`config.mk`:
```
export PLATFORM = asap7
export DESIGN_NAME = if_fetch_unit
export DESIGN_NICKNAME = d
export VERILOG_FILES = /design/src/rtl/if_fetch_unit.sv
export SDC_FILE = /design/constraint.sdc
export NUM_CORES = 1
export LEC_CHECK = 0
export ABC_AREA = 0
export BUFFER_PORTS_ARGS = -buffer_cell BUFx2_ASAP7_75t_R
export CORE_UTILIZATION = 30
export CORNER = WC
export DETAILED_ROUTE_END_ITERATION = 8
export HOLD_SLACK_MARGIN = 8.0
export RECOVER_POWER = 100
export SLEW_MARGIN = 25
export SYNTH_ARGS = -nofsm -noshare
export SYNTH_HDL_FRONTEND = slang
export SYNTH_SLANG_ARGS = --single-unit
```
`constraint.sdc`:
```
# times in ps, capacitances in fF
create_clock -name clk -period 620 [get_ports clk]
set_clock_uncertainty 5 [all_clocks]
set_input_delay 124 -clock clk [delete_from_list [all_inputs] [get_ports clk]]
set_output_delay 124 -clock clk [all_outputs]
set_load 1 [all_outputs]
```
`src/rtl/if_fetch_unit.sv`:
```
// Instruction-fetch stage: owns the fetch PC, issues one-outstanding req/ack reads,
// and buffers returned words with their PCs in a shift queue whose head feeds IF/ID.
module if_fetch_unit #(
  parameter logic [31:0] RESET_PC = 32'h0000_0000,
  parameter int          DEPTH    = 2
) (
  input  logic        clk,
  input  logic        reset,
  input  logic        stall,
  input  logic        redirect,
  input  logic [31:0] redirect_pc,
  output logic        imem_req,
  output logic [31:0] imem_addr,
  input  logic        imem_ack,
  input  logic [31:0] imem_rdata,
  output logic [31:0] instr_out,
  output logic [31:0] pc_out,
  output logic        valid_out
);

  localparam int CW = $clog2(DEPTH + 1);

  typedef enum logic [1:0] {
    IDLE    = 2'b00,
    REQ     = 2'b01,
    DISCARD = 2'b10
  } state_t;

  state_t          state_q, state_d;
  logic [31:0]     fetch_pc_q, fetch_pc_d;
  logic            req_q, req_d;
  logic [31:0]     addr_q, addr_d;
  logic [CW-1:0]   count_q, count_d;
  logic [31:0]     instr_q [DEPTH];
  logic [31:0]     instr_d [DEPTH];
  logic [31:0]     pc_q    [DEPTH];
  logic [31:0]     pc_d    [DEPTH];
  logic            vld_q   [DEPTH];
  logic            vld_d   [DEPTH];
  logic            pop_s, push_s, space_s;
  logic [CW-1:0]   wr_idx_s;

  // Next-state: queue shift/insert, fetch PC and request FSM
  always_comb begin
    pop_s      = vld_q[0] & ~stall;
    push_s     = (state_q == REQ) & imem_ack & ~redirect;
    wr_idx_s   = count_q - CW'(pop_s);
    instr_d    = instr_q;
    pc_d       = pc_q;
    vld_d      = vld_q;
    count_d    = count_q;
    fetch_pc_d = fetch_pc_q;
    state_d    = state_q;
    req_d      = req_q;
    addr_d     = addr_q;

    // Entries beyond the valid count are kept at zero so the head reads 0 when empty.
    if (redirect) begin
      for (int i = 0; i < DEPTH; i++) begin
        instr_d[i] = 32'h0;
        pc_d[i]    = 32'h0;
        vld_d[i]   = 1'b0;
      end
      count_d    = '0;
      fetch_pc_d = redirect_pc & 32'hFFFF_FFFC;
    end else begin
      if (pop_s) begin
        for (int i = 0; i < DEPTH - 1; i++) begin
          instr_d[i] = instr_q[i+1];
          pc_d[i]    = pc_q[i+1];
          vld_d[i]   = vld_q[i+1];
        end
        instr_d[DEPTH-1] = 32'h0;
        pc_d[DEPTH-1]    = 32'h0;
        vld_d[DEPTH-1]   = 1'b0;
      end else begin
        vld_d = vld_q;
      end
      if (push_s) begin
        for (int i = 0; i < DEPTH; i++) begin
          if (CW'(i) == wr_idx_s) begin
            instr_d[i] = imem_rdata;
            pc_d[i]    = fetch_pc_q;
            vld_d[i]   = 1'b1;
          end else begin
            vld_d[i] = vld_d[i];
          end
        end
        fetch_pc_d = fetch_pc_q + 32'd4;
      end else begin
        fetch_pc_d = fetch_pc_q;
      end
      count_d = count_q - CW'(pop_s) + CW'(push_s);
    end

    space_s = (count_d < CW'(DEPTH));

    case (state_q)
      IDLE: begin
        if (redirect || space_s) begin
          state_d = REQ;
          req_d   = 1'b1;
          addr_d  = fetch_pc_d;
        end else begin
          state_d = IDLE;
        end
      end
      REQ: begin
        if (imem_ack) begin
          if (space_s) begin
            state_d = REQ;
            addr_d  = fetch_pc_d;
          end else begin
            state_d = IDLE;
            req_d   = 1'b0;
          end
        end else if (redirect) begin
          state_d = DISCARD;
        end else begin
          state_d = REQ;
        end
      end
      // Stale read still in flight: its data is dropped, then fetch the latest target.
      DISCARD: begin
        if (imem_ack) begin
          state_d = REQ;
          addr_d  = fetch_pc_d;
        end else begin
          state_d = DISCARD;
        end
      end
      default: begin
        state_d = IDLE;
        req_d   = 1'b0;
      end
    endcase
  end

  // State registers with synchronous reset
  always_ff @(posedge clk) begin
    if (reset) begin
      state_q    <= IDLE;
      fetch_pc_q <= RESET_PC;
      req_q      <= 1'b0;
      addr_q     <= 32'h0;
      count_q    <= '0;
      for (int i = 0; i < DEPTH; i++) begin
        instr_q[i] <= 32'h0;
        pc_q[i]    <= 32'h0;
        vld_q[i]   <= 1'b0;
      end
    end else begin
      state_q    <= state_d;
      fetch_pc_q <= fetch_pc_d;
      req_q      <= req_d;
      addr_q     <= addr_d;
      count_q    <= count_d;
      instr_q    <= instr_d;
      pc_q       <= pc_d;
      vld_q      <= vld_d;
    end
  end

  assign imem_req  = req_q;
  assign imem_addr = addr_q;
  assign instr_out = instr_q[0];
  assign pc_out    = pc_q[0];
  assign valid_out = vld_q[0];

endmodule

```
`asap7_excerpts/config.mk`:
```
# From asap7/config.mk (excerpt)
# A value set with ?= is a default, which the design's own settings replace.
export DONT_USE_CELLS          = *x1p*_ASAP7* *xp*_ASAP7*
export DONT_USE_CELLS          += SDF* ICG*
export IO_PLACER_H             ?= M4
export IO_PLACER_V             ?= M5
export MIN_ROUTING_LAYER       ?= M2
export MIN_CLK_ROUTING_LAYER   ?= M4
export MAX_ROUTING_LAYER       ?= M7
```
`asap7_excerpts/tech.lef`:
```
# From asap7/lef/asap7_tech_1x_201209.lef (excerpt)
LAYER M2
  TYPE ROUTING ;
  DIRECTION HORIZONTAL ;
  WIDTH 0.018 ;
  PITCH 0.045 0.036 ;
END M2
LAYER M3
  TYPE ROUTING ;
  DIRECTION VERTICAL ;
  PITCH 0.036 ;
  WIDTH 0.018 ;
END M3
LAYER M4
  TYPE ROUTING ;
  DIRECTION HORIZONTAL ;
  PITCH 0.048 ;
  WIDTH 0.024 ;
END M4
LAYER M5
  TYPE ROUTING ;
  DIRECTION VERTICAL ;
  PITCH 0.048 ;
  WIDTH 0.024 ;
END M5
LAYER M6
  TYPE ROUTING ;
  DIRECTION HORIZONTAL ;
  PITCH 0.064 ;
  WIDTH 0.032 ;
END M6
LAYER M7
  TYPE ROUTING ;
  DIRECTION VERTICAL ;
  PITCH 0.064 ;
  WIDTH 0.032 ;
  TYPE ROUTING ;
  DIRECTION VERTICAL ;
END M7
# From asap7/lef/asap7sc7p5t_28_R_1x_220121a.lef (excerpt)
SITE asap7sc7p5t
  CLASS CORE ;
  SIZE 0.054 BY 0.270 ;
END asap7sc7p5t
```
`asap7_excerpts/setRC.tcl`:
```
# From asap7/setRC.tcl (excerpt)
# Resistance in kohm and capacitance in fF, per um of wire. Final timing uses extracted values instead.
set_layer_rc -layer M2 -resistance 4.62311E-02 -capacitance 1.84542E-01
set_layer_rc -layer M3 -resistance 3.63251E-02 -capacitance 1.53955E-01
set_layer_rc -layer M4 -resistance 2.03083E-02 -capacitance 1.89434E-01
set_layer_rc -layer M5 -resistance 1.93005E-02 -capacitance 1.71593E-01
set_layer_rc -layer M6 -resistance 1.18619E-02 -capacitance 1.76146E-01
set_layer_rc -layer M7 -resistance 1.25311E-02 -capacitance 1.47030E-01
set_wire_rc -signal -resistance 3.23151E-02 -capacitance 1.73323E-01
set_wire_rc -clock -resistance 5.13971E-02 -capacitance 1.44549E-01
```
`asap7_excerpts/cells.lib`:
```
/* Excerpt of the cell library that the flow read, with its values unchanged. It holds, for a
   selection of cell families, the type with the most instances after synthesis of the first run. It
   also covers part of the worst setup path after layout of the first run. Delay tables are given
   for some arcs of that path, cut to the rows and columns near its slews and loads. Of an arc's
   conditions, only those that set its delay on the path are kept. All files have the units and
   conditions of the first. Other cells, attributes and tables are omitted. */
/* asap7/lib/NLDM/asap7sc7p5t_INVBUF_RVT_SS_nldm_220122.lib.gz */
library (asap7sc7p5t_INVBUF_RVT_SS_nldm_211120) {
  delay_model : table_lookup;
  capacitive_load_unit (1,ff);
  leakage_power_unit : "1pW";
  time_unit : "1ps";
  voltage_unit : "1V";
  nom_temperature : 100;
  nom_voltage : 0.63;
  operating_conditions (PVT_0P63V_100C) {
    process : 1;
    temperature : 100;
    voltage : 0.63;
  }
  lu_table_template (delay_template_7x7_x1) {
    variable_1 : input_net_transition;
    variable_2 : total_output_net_capacitance;
  }
  cell (BUFx2_ASAP7_75t_R) {
    area : 0.0729;
    leakage_power () {
      value : 1885.9;
    }
    pin (Y) {
      direction : output;
      function : "A";
    }
    pin (A) {
      direction : input;
      capacitance : 0.5065;
    }
  }
  cell (BUFx3_ASAP7_75t_R) {
    area : 0.08748;
    pin (Y) {
      direction : output;
      function : "A";
      timing () {
        related_pin : "A";
        timing_sense : positive_unate;
        timing_type : combinational;
        cell_fall (delay_template_7x7_x1) {
          index_1 ("20, 40");
          index_2 ("23.04, 46.08");
          values ( \
            "68.0859, 105.434", \
            "74.8951, 112.239" \
          );
        }
      }
    }
    pin (A) {
      direction : input;
      capacitance : 0.587707;
    }
  }
}
/* asap7/lib/NLDM/asap7sc7p5t_OA_RVT_SS_nldm_211120.lib.gz */
library (asap7sc7p5t_OA_RVT_SS_nldm_211120) {
  lu_table_template (delay_template_7x7_x1) {
    variable_1 : input_net_transition;
    variable_2 : total_output_net_capacitance;
  }
  cell (OA21x2_ASAP7_75t_R) {
    area : 0.10206;
    pin (Y) {
      direction : output;
      function : "(A1 * B) + (A2 * B)";
      timing () {
        related_pin : "A2";
        timing_sense : positive_unate;
        timing_type : combinational;
        cell_fall (delay_template_7x7_x1) {
          index_1 ("10, 20, 40, 80");
          index_2 ("1.44, 2.88");
          values ( \
            "37.5115, 42.8057", \
            "40.2472, 45.5464", \
            "46.4492, 51.7218", \
            "56.8295, 62.3002" \
          );
        }
      }
    }
    pin (A1) {
      direction : input;
      capacitance : 0.513005;
    }
    pin (A2) {
      direction : input;
      capacitance : 0.542924;
    }
    pin (B) {
      direction : input;
      capacitance : 0.531608;
    }
  }
}
/* asap7/lib/NLDM/asap7sc7p5t_SEQ_RVT_SS_nldm_220123.lib */
library (asap7sc7p5t_SEQ_RVT_SS_nldm_220123) {
  lu_table_template (delay_template_7x7) {
    variable_1 : input_net_transition;
    variable_2 : total_output_net_capacitance;
  }
  cell (DFFHQNx1_ASAP7_75t_R) {
    area : 0.2916;
    leakage_power () {
      value : 3148.24;
    }
    pin (QN) {
      direction : output;
      function : "IQN";
      timing () {
        related_pin : "CLK";
        timing_sense : non_unate;
        timing_type : rising_edge;
        cell_fall (delay_template_7x7) {
          index_1 ("20, 40");
          index_2 ("0.72, 1.44, 2.88, 5.76");
          values ( \
            "74.375, 82.6789, 95.7604, 114.813", \
            "81.2066, 89.5065, 102.591, 121.647" \
          );
        }
      }
    }
    pin (CLK) {
      direction : input;
      capacitance : 0.446638;
    }
    pin (D) {
      direction : input;
      capacitance : 0.524726;
    }
    ff (IQN,IQNN) {
      clocked_on : "CLK";
      next_state : "!D";
    }
  }
}
/* asap7/lib/NLDM/asap7sc7p5t_SIMPLE_RVT_SS_nldm_211120.lib.gz */
library (asap7sc7p5t_SIMPLE_RVT_SS_nldm_211120) {
  lu_table_template (delay_template_7x7_x1) {
    variable_1 : input_net_transition;
    variable_2 : total_output_net_capacitance;
  }
  cell (NAND2x1_ASAP7_75t_R) {
    area : 0.08748;
    leakage_power () {
      value : 1019.9;
    }
    pin (Y) {
      direction : output;
      function : "(!A) + (!B)";
    }
    pin (A) {
      direction : input;
      capacitance : 0.924899;
    }
    pin (B) {
      direction : input;
      capacitance : 0.924444;
    }
  }
  cell (NOR2x2_ASAP7_75t_R) {
    area : 0.1458;
    pin (Y) {
      direction : output;
      function : "(!A * !B)";
      timing () {
        related_pin : "A";
        timing_sense : negative_unate;
        timing_type : combinational;
        cell_rise (delay_template_7x7_x1) {
          index_1 ("40, 80");
          index_2 ("5.76, 11.52");
          values ( \
            "37.4009, 55.7783", \
            "45.5612, 66.0357" \
          );
        }
      }
    }
    pin (A) {
      direction : input;
      capacitance : 1.81013;
    }
    pin (B) {
      direction : input;
      capacitance : 1.92722;
    }
  }
  cell (OR4x1_ASAP7_75t_R) {
    area : 0.10206;
    pin (Y) {
      direction : output;
      function : "(A) + (B) + (C) + (D)";
      timing () {
        related_pin : "B";
        timing_sense : positive_unate;
        timing_type : combinational;
        cell_fall (delay_template_7x7_x1) {
          index_1 ("10, 20, 40");
          index_2 ("1.44, 2.88");
          values ( \
            "60.7786, 70.8689", \
            "62.5703, 72.6589", \
            "66.5584, 76.6712" \
          );
        }
      }
    }
    pin (A) {
      direction : input;
      capacitance : 0.553988;
    }
    pin (B) {
      direction : input;
      capacitance : 0.50988;
    }
    pin (C) {
      direction : input;
      capacitance : 0.505853;
    }
    pin (D) {
      direction : input;
      capacitance : 0.524946;
    }
  }
  cell (XNOR2x2_ASAP7_75t_R) {
    area : 0.16038;
    pin (Y) {
      direction : output;
      function : "(A * B) + (!A * !B)";
      timing () {
        related_pin : "B";
        timing_sense : negative_unate;
        timing_type : combinational;
        when : "!A";
        cell_fall (delay_template_7x7_x1) {
          index_1 ("40, 80, 160");
          index_2 ("1.44, 2.88, 5.76");
          values ( \
            "61.3654, 66.9726, 76.0082", \
            "69.093, 74.6678, 83.7015", \
            "80.7825, 86.3606, 95.3609" \
          );
        }
      }
    }
    pin (A) {
      direction : input;
      capacitance : 0.902191;
    }
    pin (B) {
      direction : input;
      capacitance : 0.858791;
    }
  }
}
```
Yosys cells after proc, flatten, opt, wreduce, memory -nomap -nowiden
Cells that the tools add are included.
- register bits: 199
- bits in latches: 0
- memory bits (writable): 0
- ROM bits: 0
- input bits: 69
- output and inout bits: 98
- memories kept: 0
- $add $sub $neg: 3
- multiply operators: 0
- divide/modulo/power cells: 0
- magnitude comparators: 1
- equality and inequality tests: 8
- shifts and indexed selects: 0
- muxes and demuxes: 30
- bitwise operators: 6
- reduce and logical (&&, ||, !) cells: 7
- operators with widths (cell ; count):
    $mux 32 ; 10
    $mux 64 ; 4
    $pmux 32 s3 ; 1
    $add 32x3->32 const B ; 1
    $mux 2 ; 6
    $ne 2x2->1 const B ; 5
    $mux 1 ; 7
    $pmux 2 s3 ; 1
    $reduce_and 5->1 ; 1
    $logic_not 2->1 ; 2
    $reduce_and 4->1 ; 1
    $and 1x1->1 ; 3
    $not 1->1 ; 3
    $pmux 1 s3 ; 1
    $reduce_bool 3->1 ; 1
    $add 2x1->2 ; 1
    $eq 1x2->1 const A ; 1
    $eq 2x1->1 const B ; 1
    $eq 2x2->1 const B ; 1
    $lt 2x2->1 const B ; 1
    $reduce_or 2->1 ; 1
    $sub 2x1->2 ; 1
    $logic_or 1x1->1 ; 1

Logic depth before layout (Yosys ltp)
Gate-level depths: netlist of the first run.
- word-level depth: 9
- mapped depth: 8
- gate-level depth less buffers: 6

Worst setup path after synthesis of the first run
OpenSTA, ideal clock, no wires.
- path kind: input -> register
- start: input imem_ack
- end: register addr_q[29], in the netlist imem_addr[29]
- data arrival time: 471.3 ps
- path slack: 113.7 ps
- stages: 8
- path buffers: 2
- path through: BUFx3 NAND2x1 NOR2x1 AO22x1 AO211x2 BUFx2 AO21x1 AOI21x1
- cells in the longest elaborated chain, start to end: 8
- elaborated cells between the ends (all ways): 18
- ends and longest elaborated chain (item ; line ; RTL):
    start: declaration ; 14 ; input logic imem_ack,
    $and 1x1->1 (2 in series) ; 46 ; push_s = (state_q == REQ) & imem_ack & ~redirect;
    $add 2x1->2 ; 93 ; count_d = count_q - CW'(pop_s) + CW'(push_s);
    $mux 2 ; 58 ; if (redirect) begin
    $lt 2x2->1 ; 96 ; space_s = (count_d < CW'(DEPTH));
    $logic_or 1x1->1 ; 100 ; if (redirect || space_s) begin
    $ne 2x2->1 (no source line) ; - ;
    $reduce_and 5->1 (no source line) ; - ;
    end signal: assignment ; 156 ; addr_q <= addr_d;
    end: declaration ; 32 ; logic [31:0] addr_q, addr_d;
Several ways; a longest one is shown, not always the timed one. The select of a mux whose other input is x is not followed.
A chain may end at the register's enable or synchronous reset.

Worst setup path after layout of the first run
- start: register vld_q, in the netlist valid_out
- end: register pc_q, in the netlist pc_out[23]
- cells in the longest elaborated chain, start to end: 5
- elaborated cells between the ends (all ways): 6
- ends and longest elaborated chain (item ; line ; RTL):
    start: declaration ; 38 ; logic vld_q [DEPTH];
    start signal: assignment ; 160 ; vld_q <= vld_d;
    $and 1x1->1 * ; 45 ; pop_s = vld_q[0] & ~stall;
    $sub 2x1->2 ; 47 ; wr_idx_s = count_q - CW'(pop_s);
    $logic_not 2->1 ; 81 ; if (CW'(i) == wr_idx_s) begin
    $mux 32 ; 81 ;
    $mux 64 * ; 79 ; if (push_s) begin
    end signal: assignment ; 159 ; pc_q <= pc_d;
    end: declaration ; 36 ; logic [31:0] pc_q [DEPTH];
Every way passes the cells marked *; elsewhere a longest branch is shown, timed or not.

Use of the excerpt's cells after synthesis of the first run
- cells by type (cell ; count ; total area (um^2)):
    DFFHQNx1 ; 199 ; 58.028
    BUFx2 ; 140 ; 10.206
    NAND2x1 ; 126 ; 11.022
    OA21x2 ; 98 ; 10.002
    OR4x1 ; 19 ; 1.939
    XNOR2x2 ; 11 ; 1.764
    BUFx3 ; 7 ; 0.612
    NOR2x2 ; 1 ; 0.146
    other types (28) ; 608 ; 56.993
    all cells ; 1209 ; 150.713

Cell delays on the worst setup path of the routed design of the first run
Extracted parasitics: loads include the wires, and delays are computed at the effective capacitance, not at the whole load.
- path kind: register -> register
- launch clock arrival: 119.9 ps
- arcs (cell ; pins ; edge in and out ; input wire delay (ps) ; slew at the input (ps) ; fanout ; load (fF) ; cell delay (ps) ; output arrival (ps)):
    DFFHQNx1 ; CLK -> QN ; rise -> fall ; 0.0 ; 22.1 ; 2 ; 2.54 ; 93.3 ; 213.2
    NOR2x2 ; A -> Y ; fall -> rise ; 0.2 ; 52.1 ; 7 ; 7.05 ; 43.0 ; 256.3
    XNOR2x2 ; B -> Y ; rise -> fall ; 2.8 ; 63.9 ; 3 ; 2.12 ; 68.6 ; 327.7
    OR4x1 ; B -> Y ; fall -> fall ; 0.2 ; 23.8 ; 3 ; 2.13 ; 68.1 ; 396.0
    BUFx3 ; A -> Y ; fall -> fall ; 0.2 ; 38.1 ; 53 ; 42.87 ; 84.1 ; 480.3
    OA211x2 ; B -> Y ; fall -> fall ; 38.4 ; 205.7 ; 1 ; 0.58 ; 111.6 ; 630.3
    OA21x2 ; A2 -> Y ; fall -> fall ; 0.0 ; 26.6 ; 1 ; 0.55 ; 39.0 ; 669.4
- data arrival time: 669.4 ps
- data required time: 722.1 ps
- path slack: 52.7 ps

==> results.toml, run 1 <==
[synthesis]
yosys.cell_types.count = 36
synth.yosys.seq_area_share_pct = 38.5
syn-mean-instance-area_um2 = 0.125
post_synth_net_total = 1278
synthesis.yosys.warnings = 1
synth_seq_cells = 199
postSynthCellCount = 1209
mappedNetlistArea_um2 = 151

[floorplanning]
rows = 82
die_width_um = 24.4
fp.dieH_um = 24.4
placeableCoreArea_um2 = 495
design.die.area_um2 = 596
initial_core_utilization_pct = 30.4
pin_count = 167

[worst_setup_path]
timing.critical_path.from_type = "register"
path_class = "register to register"
timing.critical_path.arrival_ps = 669
end_kind = "register"
data_required_critical_path_ps = 722
worstPathMaxFanout = 53
setup.reg_to_reg.worst_slack_ps = 53

[placement]
gp_routability_congestion = 0.569
post-place-cells = 1403
placedInstanceArea_um2 = 158
worst_slack_placed_ps = 62.1
buffer_ports.inserted = 164
dpl.hpwl_um = 2230

[final_layout]
insertedDiodeCount = 0
final_net_count = 1329
post_layout_nonfiller_instances = 1437
stdcell_area_um2 = 166
drive_above_1_share_pct = 37.0
area_growth_syn_to_layout_pct = 10.3
final_util_pct = 33.6

[outcome]
outcome = "complete, but fails checks"
violations_in_the_final_reports = "slew limit"

[global_routing]
wire_length_of_the_first_global_routing_pass_um = 4940
largest_net_degree_at_the_start_of_global_routing = 90
first_global_vias = 9257
grt_overflow_total = 0
gr-usage-all-layers_pct = 6.64

[route]
drt-total-wl_um = 3220
routed-via-count = 10142
ant_nets = 0
route.detailed.drc = 0
drt_iter0_drc = 191
routed_wire_length_per_instance_um = 2.24
dr.pass1.iters = 4
routed_via_density = 7.06

[power_and_ir_drop]
power_leakage_nw = 2180
powerDensity_nw_per_um2 = 4140
post-layout-total-power_mw = 0.688
vdd_ir_drop_max_mv = 1.76

[clock_network]
post_cts_repair_timing_setup_buffer_count = 0
cts_buffer_depth = 2
post_cts_hold_buffer_count = 0
cts_root_buf = "BUFx8"
clkTransAtPathRegs_ps = 23
cts_resized = 0
cts_htree_levels = 4
tritoncts = "built"
numCtsBuffers = 17
clkLatencyLatePin_ps = 120
cts.sinks = 199

[timing]
setup-violations-final = 0
min_period_ps = 567
relSlewSlack_pct = -42.5
slew_violations = 64
final_critical_path_setup_slack_ps = 52.7
final_critical_path_share_of_the_clock_period_pct = 91.5
achievable-frequency_ghz = 1.76
rsz0062_at_grt = "false"
worst_hold_slack_ps = 38.1
hold_viol_final = 0
setup_tns_ps = 0
slew_worst_pin_ps = 456

[run]
timing.max_cap.violations = 0

[min_path]
min-delay-path-class = "primary input to register"
-- cell usage after synthesis (all sizes together) --
cell type	n	share of area, %
OR3	92	5.3
AOI221	1	0.14
NAND2	126	7.3
AND2	44	2.6
OA221	1	0.15
OR4	27	1.9
OR5	8	0.62
OA21	98	6.6
AOI211	14	1.6
DFFHQN	199	39
OA31	2	0.29
AND4	1	0.068
NOR2	100	5.8
AND3	8	0.46
BUF	160	8.3
AO22	1	0.087
NOR3	4	0.43
XOR2	3	0.32
INV	107	3.1
XNOR2	24	2.7
AOI21	56	4.3
AO21	49	2.8
OR2	12	0.77
MAJ	1	0.087
OA211	65	5.0
OAI21	5	0.39
AO211	1	0.15
-- sequential cells by signal, indices dropped and copies added (netlist names) --
| register | cells |
|---|---|
| instr_q | 32 |
| instr_out | 32 |
| valid_out | 1 |
| vld_q | 1 |
| fetch_pc_q | 32 |
| imem_addr | 32 |
| pc_out | 32 |
| pc_q | 32 |
| imem_req | 1 |
| state_q | 2 |
| count_q | 2 |
-- worst paths after layout --
check	startpoint	end	cells after the start
hold reg to reg	imem_addr[2]	imem_addr[2]	1
hold / removal	redirect_pc[5]	fetch_pc_q[5]	3
setup reg to reg	valid_out	pc_out[23]	6
setup / recovery	valid_out	pc_out[23]	6
-- logic make-up (layout without fill, tap and decap cells) --
family                     after synthesis  after routing  synth area share (%)
AOI/OAI and AO/OA                      293            293                  21.7
xor gates and xnor gates                27             27                  3.00
adders and majority gates                1              1                0.0871
buffers and inverters                  267            331                  11.4
DFF                                    199            199                  38.5
and+or+nand+nor                        422            422                  25.3
-- worst max-delay path, stage by stage, from the launching register on --
cell      delay (ps)
DFFHQNx1          93
NOR2x2            43
XNOR2x2           69
OR4x1             68
BUFx3             84
OA211x2          112
OA21x2            39
-- layout by cell type (no fill, tap or decap), drive strengths merged --
cell type	netlist	routed
BUF	160	210
DFFHQN	199	199
NAND2	126	126
INV	107	115
NOR2	100	100
OA21	98	98
OR3	92	92
OA211	65	65
AOI21	56	56
AO21	49	49
AND2	44	44
OR4	27	27
XNOR2	24	24
AOI211	14	14
OR2	12	12
AND3	8	8
OR5	8	8
CKINVDC	0	6
OAI21	5	5
NOR3	4	4
XOR2	3	3
OA31	2	2
AO22	1	1
AND4	1	1
AOI221	1	1
MAJ	1	1
AO211	1	1
OA221	1	1
-- power breakdown --
group	switching [mW]	total (mW)	leakage, nW	internal [mW]
clock	0.137	0.300	149	0.163
sequential	0.00881	0.320	517	0.311
combinational	0.0357	0.0684	1510	0.0312
total	0.181	0.688	2180	0.505
-- layout make-up --
cell class                 count  area [um^2]
sequential                   199         58.0
inverter                     107         4.68
multi-input combinational    743         75.4
tap                          164         4.78
clock buffer                  18         5.51
clock inverter                14         2.77
fill                        2287          329
timing repair buffer         192         15.0
-- layer usage --
| metal | track usage (%) | vias up | wire, um |
|---|---|---|---|
| M6 | 0 | 0 | 0 |
| M1 | - | 4016 | - |
| M4 | 3.22 | 107 | 302 |
| M2 | 16.1 | 5549 | 1400 |
| M3 | 11.7 | 470 | 1410 |
| M7 | 0 | - | 0 |
| M5 | 1.74 | 0 | 98 |
No activity file was read; power rests on OpenSTA's default activity.
==> run 2, diff against run 1 <==
Settings changed: CTS_BUF_LIST set to BUFx4_ASAP7_75t_R, SETUP_SLACK_MARGIN set to 2.0.
==> run 2 against run 1 <==
Compared with the run above: the run still ends with slew limit unresolved; sequential share of layout area up 0.35 points; first-iteration DRC count rose by 3.7%; core utilization fell by 0.33 points; hold slack got worse by 14 ps; count of clock-buffer cells in the layout is 1 lower; total power shrank 19%; die area is the same; final area shrank 0.99%; worst setup slack worse by 2.1 ps; register-to-register slack gained 10 ps; largest cell class unchanged; largest power group unchanged.
==> results.toml, run 2 (synthesis gave the netlist of run 1 again) <==
[clock_network]
cts_resized = 0
cts.sinks = 199
cts_buffer_depth = 2
tritoncts = "built"
cts_htree_levels = 4
clkLatencyLatePin_ps = 128
numCtsBuffers = 17
cts_root_buf = "BUFx4"
clkTransAtPathRegs_ps = 50

[timing]
achievable-frequency_ghz = 1.76
setup_tns_ps = 0
relSlewSlack_pct = -46.0
final_critical_path_share_of_the_clock_period_pct = 91.9
hold_viol_final = 0
slew_worst_pin_ps = 467
min_period_ps = 569
worst_hold_slack_ps = 24.3
setup-violations-final = 0
slew_violations = 132
rsz0062_at_grt = "false"

[global_routing]
first_global_vias = 9264
wire_length_of_the_first_global_routing_pass_um = 4930
gr-usage-all-layers_pct = 6.61
grt_overflow_total = 0
largest_net_degree_at_the_start_of_global_routing = 90

[route]
routed_wire_length_per_instance_um = 2.21
drt-total-wl_um = 3230
routed-via-count = 10350
dr.pass1.iters = 4
drt_iter0_drc = 198
routed_via_density = 7.06
route.detailed.drc = 0
ant_nets = 0

[floorplanning]
placeableCoreArea_um2 = 495
initial_core_utilization_pct = 30.4
pin_count = 167
fp.dieH_um = 24.4
die_width_um = 24.4
design.die.area_um2 = 596
rows = 82

[run]
timing.max_cap.violations = 0

[power_and_ir_drop]
vdd_ir_drop_max_mv = 1.34
power_leakage_nw = 2110
powerDensity_nw_per_um2 = 3410

[outcome]
outcome = "complete, but fails checks"
violations_in_the_final_reports = "slew limit"

[worst_setup_path]
timing.critical_path.arrival_ps = 683
data_required_critical_path_ps = 733
timing.critical_path.from_type = "primary input"
path_class = "primary input to register"
worstPathMaxFanout = 63
end_kind = "register"

[placement]
placedInstanceArea_um2 = 158
gp_routability_congestion = 0.569
post-place-cells = 1403
dpl.hpwl_um = 2230
buffer_ports.inserted = 164

[final_layout]
layout.filler_cells = 2295
drive_above_1_share_pct = 38.4
final_net_count = 1357
insertedDiodeCount = 0
post_layout_nonfiller_instances = 1465
stdcell_area_um2 = 165
layout_commonest_cell = "BUFx2"
final_cell_mix = "207 x BUFx2, 199 x DFFHQNx1, 126 x NAND2x1"
area_growth_syn_to_layout_pct = 9.17

[min_path]
min-delay-path-class = "primary input to register"
## run 2: power by group
part	leakage (nW)	switching [mW]	internal (mW)
sequential	517	0.00883	0.307
combinational	1540	0.0364	0.0329
clock	56.9	0.120	0.0532
total	2110	0.165	0.393
## run 2: stage by stage
stage                     utilization (%)  power, mW  setup WS [ps]
after floorplan                         -      0.381            114
after global placement               31.8      0.398           63.7
after detailed placement             31.8      0.398           62.1
after CTS                            32.8      0.565           89.1
after global routing                 33.2      0.581           35.1
final                                33.2      0.561           50.5
## run 2: metal layers
| metal | routed length [um] | share of wire (%) | track usage, % |
|---|---|---|---|
| M7 | 0 | 0 | 0 |
| M6 | 0 | 0 | 0 |
| M5 | 97 | 3.0 | 1.72 |
| M4 | 303 | 9.4 | 3.25 |
| M3 | 1420 | 44 | 11.6 |
| M2 | 1410 | 44 | 16.0 |
## run 2: layout make-up
class / instances / area [um^2] / share of cell area, %
clock buffers: 17 / 1.74 / 1.05
repair buffers: 220 / 17.1 / 10.4
inverters: 107 / 4.68 / 2.84
clock inverters: 15 / 2.83 / 1.72
well taps: 164 / 4.78 / 2.91
multi-input cells: 743 / 75.4 / 45.8
flip-flops and latches: 199 / 58.0 / 35.3
## run 2: worst max-delay path, cell delays in order
cell and delay, ps:
BUFx2 26, BUFx2 181, OR2x2 159, BUFx2 133, AOI21x1 39
## run 2: timing repair
item                      4_1_cts  5_1_grt
hold endpoints to repair        0       28
setup buffers                   0        0
hold buffers                    0       28
## run 2: worst paths after layout
check                 startpoint       endpoint  slack (ps)  cells past startpoint
setup / recovery        redirect    instr_q[20]          51                      5
hold / removal    imem_rdata[15]    instr_q[15]          24                      3
setup reg to reg      state_q[0]  imem_addr[18]          63                      7
hold reg to reg     imem_addr[2]   imem_addr[2]          73                      1
==> run 3, diff against run 2 <==
Clock period 620 ps to 710 ps, I/O delays scaled along.
==> run 3 against run 2 <==
Compared with the run above: the flow still finishes with violations (slew limit); clock power down 13%; largest power group unchanged; count of clock-buffer cells in the layout stayed put; core utilization down 0.53 points; largest cell class unchanged.
==> results.toml, run 3 (synthesis gave the netlist of run 1 again) <==
[outcome]
outcome = "complete, but fails checks"
violations_in_the_final_reports = "slew limit"

[floorplanning]
die_width_um = 24.4
placeableCoreArea_um2 = 495
design.die.area_um2 = 596
fp.dieH_um = 24.4
initial_core_utilization_pct = 30.4
rows = 82
pin_count = 167

[min_path]
hold_depth = 3
min-delay-start = "redirect_pc[5]"
min-delay-path-class = "primary input to register"
hold_end = "fetch_pc_q[5]"

[clock_network]
post_cts_repair_timing_setup_buffer_count = 0
clkLatencyLatePin_ps = 129
cts.sinks = 199
numCtsBuffers = 17
clkTransAtPathRegs_ps = 51
cts_resized = 0
cts_htree_levels = 4
post_cts_hold_buffer_count = 0
cts_buffer_depth = 2
tritoncts = "built"
cts_root_buf = "BUFx4"

[placement]
dpl.hpwl_um = 2210
buffer_ports.inserted = 164
gp_routability_congestion = 0.566
placedInstanceArea_um2 = 157
post-place-cells = 1396
worst_slack_placed_ps = 92.5

[route]
drt-total-wl_um = 3270
ant_nets = 0
wirelength_m2_um = 1440
m3RoutedLength_um = 1410
routed_wire_length_per_instance_um = 2.28
drt_iter0_drc = 171
route.detailed.drc = 0
routed_via_density = 7.11
routed-via-count = 10177
m4RoutedLength_um = 305
dr.pass1.iters = 4

[timing]
final_critical_path_share_of_the_clock_period_pct = 85.6
relSlewSlack_pct = -34.8
worst_hold_slack_ps = 37.2
achievable-frequency_ghz = 1.64
slew_worst_pin_ps = 431
hold_viol_final = 0
final_critical_path_setup_slack_ps = 102
slew_violations = 60
rsz0062_at_grt = "false"
setup-violations-final = 0
min_period_ps = 608
setup_tns_ps = 0

[worst_setup_path]
r2r.worst_path.cells = 6
worstPathMaxFanout = 24
setup.reg_to_reg.worst_slack_ps = 102
data_required_critical_path_ps = 822
timing.critical_path.from_type = "register"
path_class = "register to register"
end_kind = "register"
timing.critical_path.arrival_ps = 720
rr_startpoint = "state_q[1]"
crit-reg2reg-capture = "imem_addr[14]"

[power_and_ir_drop]
post-layout-total-power_mw = 0.487
power_leakage_nw = 2070
sw_frac_of_total_pct = 29.6
powerDensity_nw_per_um2 = 3010
seqPwrFrac_pct = 56.9
combinational_power_share_pct = 12.1
internal_power_mw = 0.341
clkPwrFrac_pct = 31.0
vdd_ir_drop_max_mv = 1.04
switching_power_mw = 0.144

[final_layout]
area_growth_syn_to_layout_pct = 7.43
layout_commonest_cell = "DFFHQNx1"
final_cell_mix = "199 x DFFHQNx1, 176 x BUFx2, 126 x NAND2x1"
final_net_count = 1324
drive_above_1_share_pct = 36.7
insertedDiodeCount = 0
final_util_pct = 32.7
layout.filler_cells = 2294
stdcell_area_um2 = 162
post_layout_nonfiller_instances = 1432

[run]
timing.max_cap.violations = 0

[global_routing]
grt_use_m2_pct = 16.3
grt_use_m3_pct = 11.6
first_global_vias = 9155
grt_overflow_total = 0
largest_net_degree_at_the_start_of_global_routing = 99
gr-usage-all-layers_pct = 6.68
grt_busiest_layer = "M2"
wire_length_of_the_first_global_routing_pass_um = 4940
m4_usage_pct = 3.14
run 3: cell count changes in the layout (fill, tap and decap cells not counted), sizes merged:
cell	delta
BUF	-33
run 3: final cells by class:
type                    instances  area [um^2]  share of cell area, %
clock inverters                15         2.84                   1.76
multi-input cells             743         75.3                   46.5
flip-flops and latches        199         58.0                   35.8
inverters                     107         4.68                   2.89
repair buffers                187         14.5                   8.95
well taps                     164         4.78                   2.95
clock buffers                  17         1.74                   1.07
run 3: worst max-delay path by stage:
| stage | startpoint | endpoint | slack [ps] | cells after the start |
|---|---|---|---|---|
| after floorplan | imem_ack | imem_addr[29] | 186 | 8 |
| after global placement | imem_ack | imem_addr[14] | 96 | 7 |
| after detailed placement | imem_ack | imem_addr[14] | 93 | 7 |
| after CTS | state_q[1] | imem_addr[14] | 139 | 6 |
| after global routing | state_q[0] | imem_addr[14] | 69 | 6 |
| final | state_q[1] | imem_addr[14] | 102 | 6 |
run 3: power by group through the flow:
stage	combinational, mW	sequential [mW]	clock (mW)
detailed placement	0.0592	0.288	0
finish	0.0590	0.277	0.151
CTS	0.0595	0.277	0.156
global placement	0.0592	0.288	0
floorplan	0.0479	0.285	0
global route	0.0626	0.278	0.164
run 3: routing by layer:
| metal | up-vias | part of all wire, % |
|---|---|---|
| M7 | - | 0 |
| M5 | 0 | 3.5 |
| M2 | 5560 | 44 |
| M6 | 0 | 0 |
| M3 | 498 | 43 |
| M4 | 113 | 9.3 |
| M1 | 4006 | - |
run 3: critical path: stages, from the launching register on:
cell,delay (ps)
DFFHQNx1,121
NAND2x1,67
NOR2x1,61
AO22x1,66
AOI211x1,67
BUFx2,135
AOI211x1,66
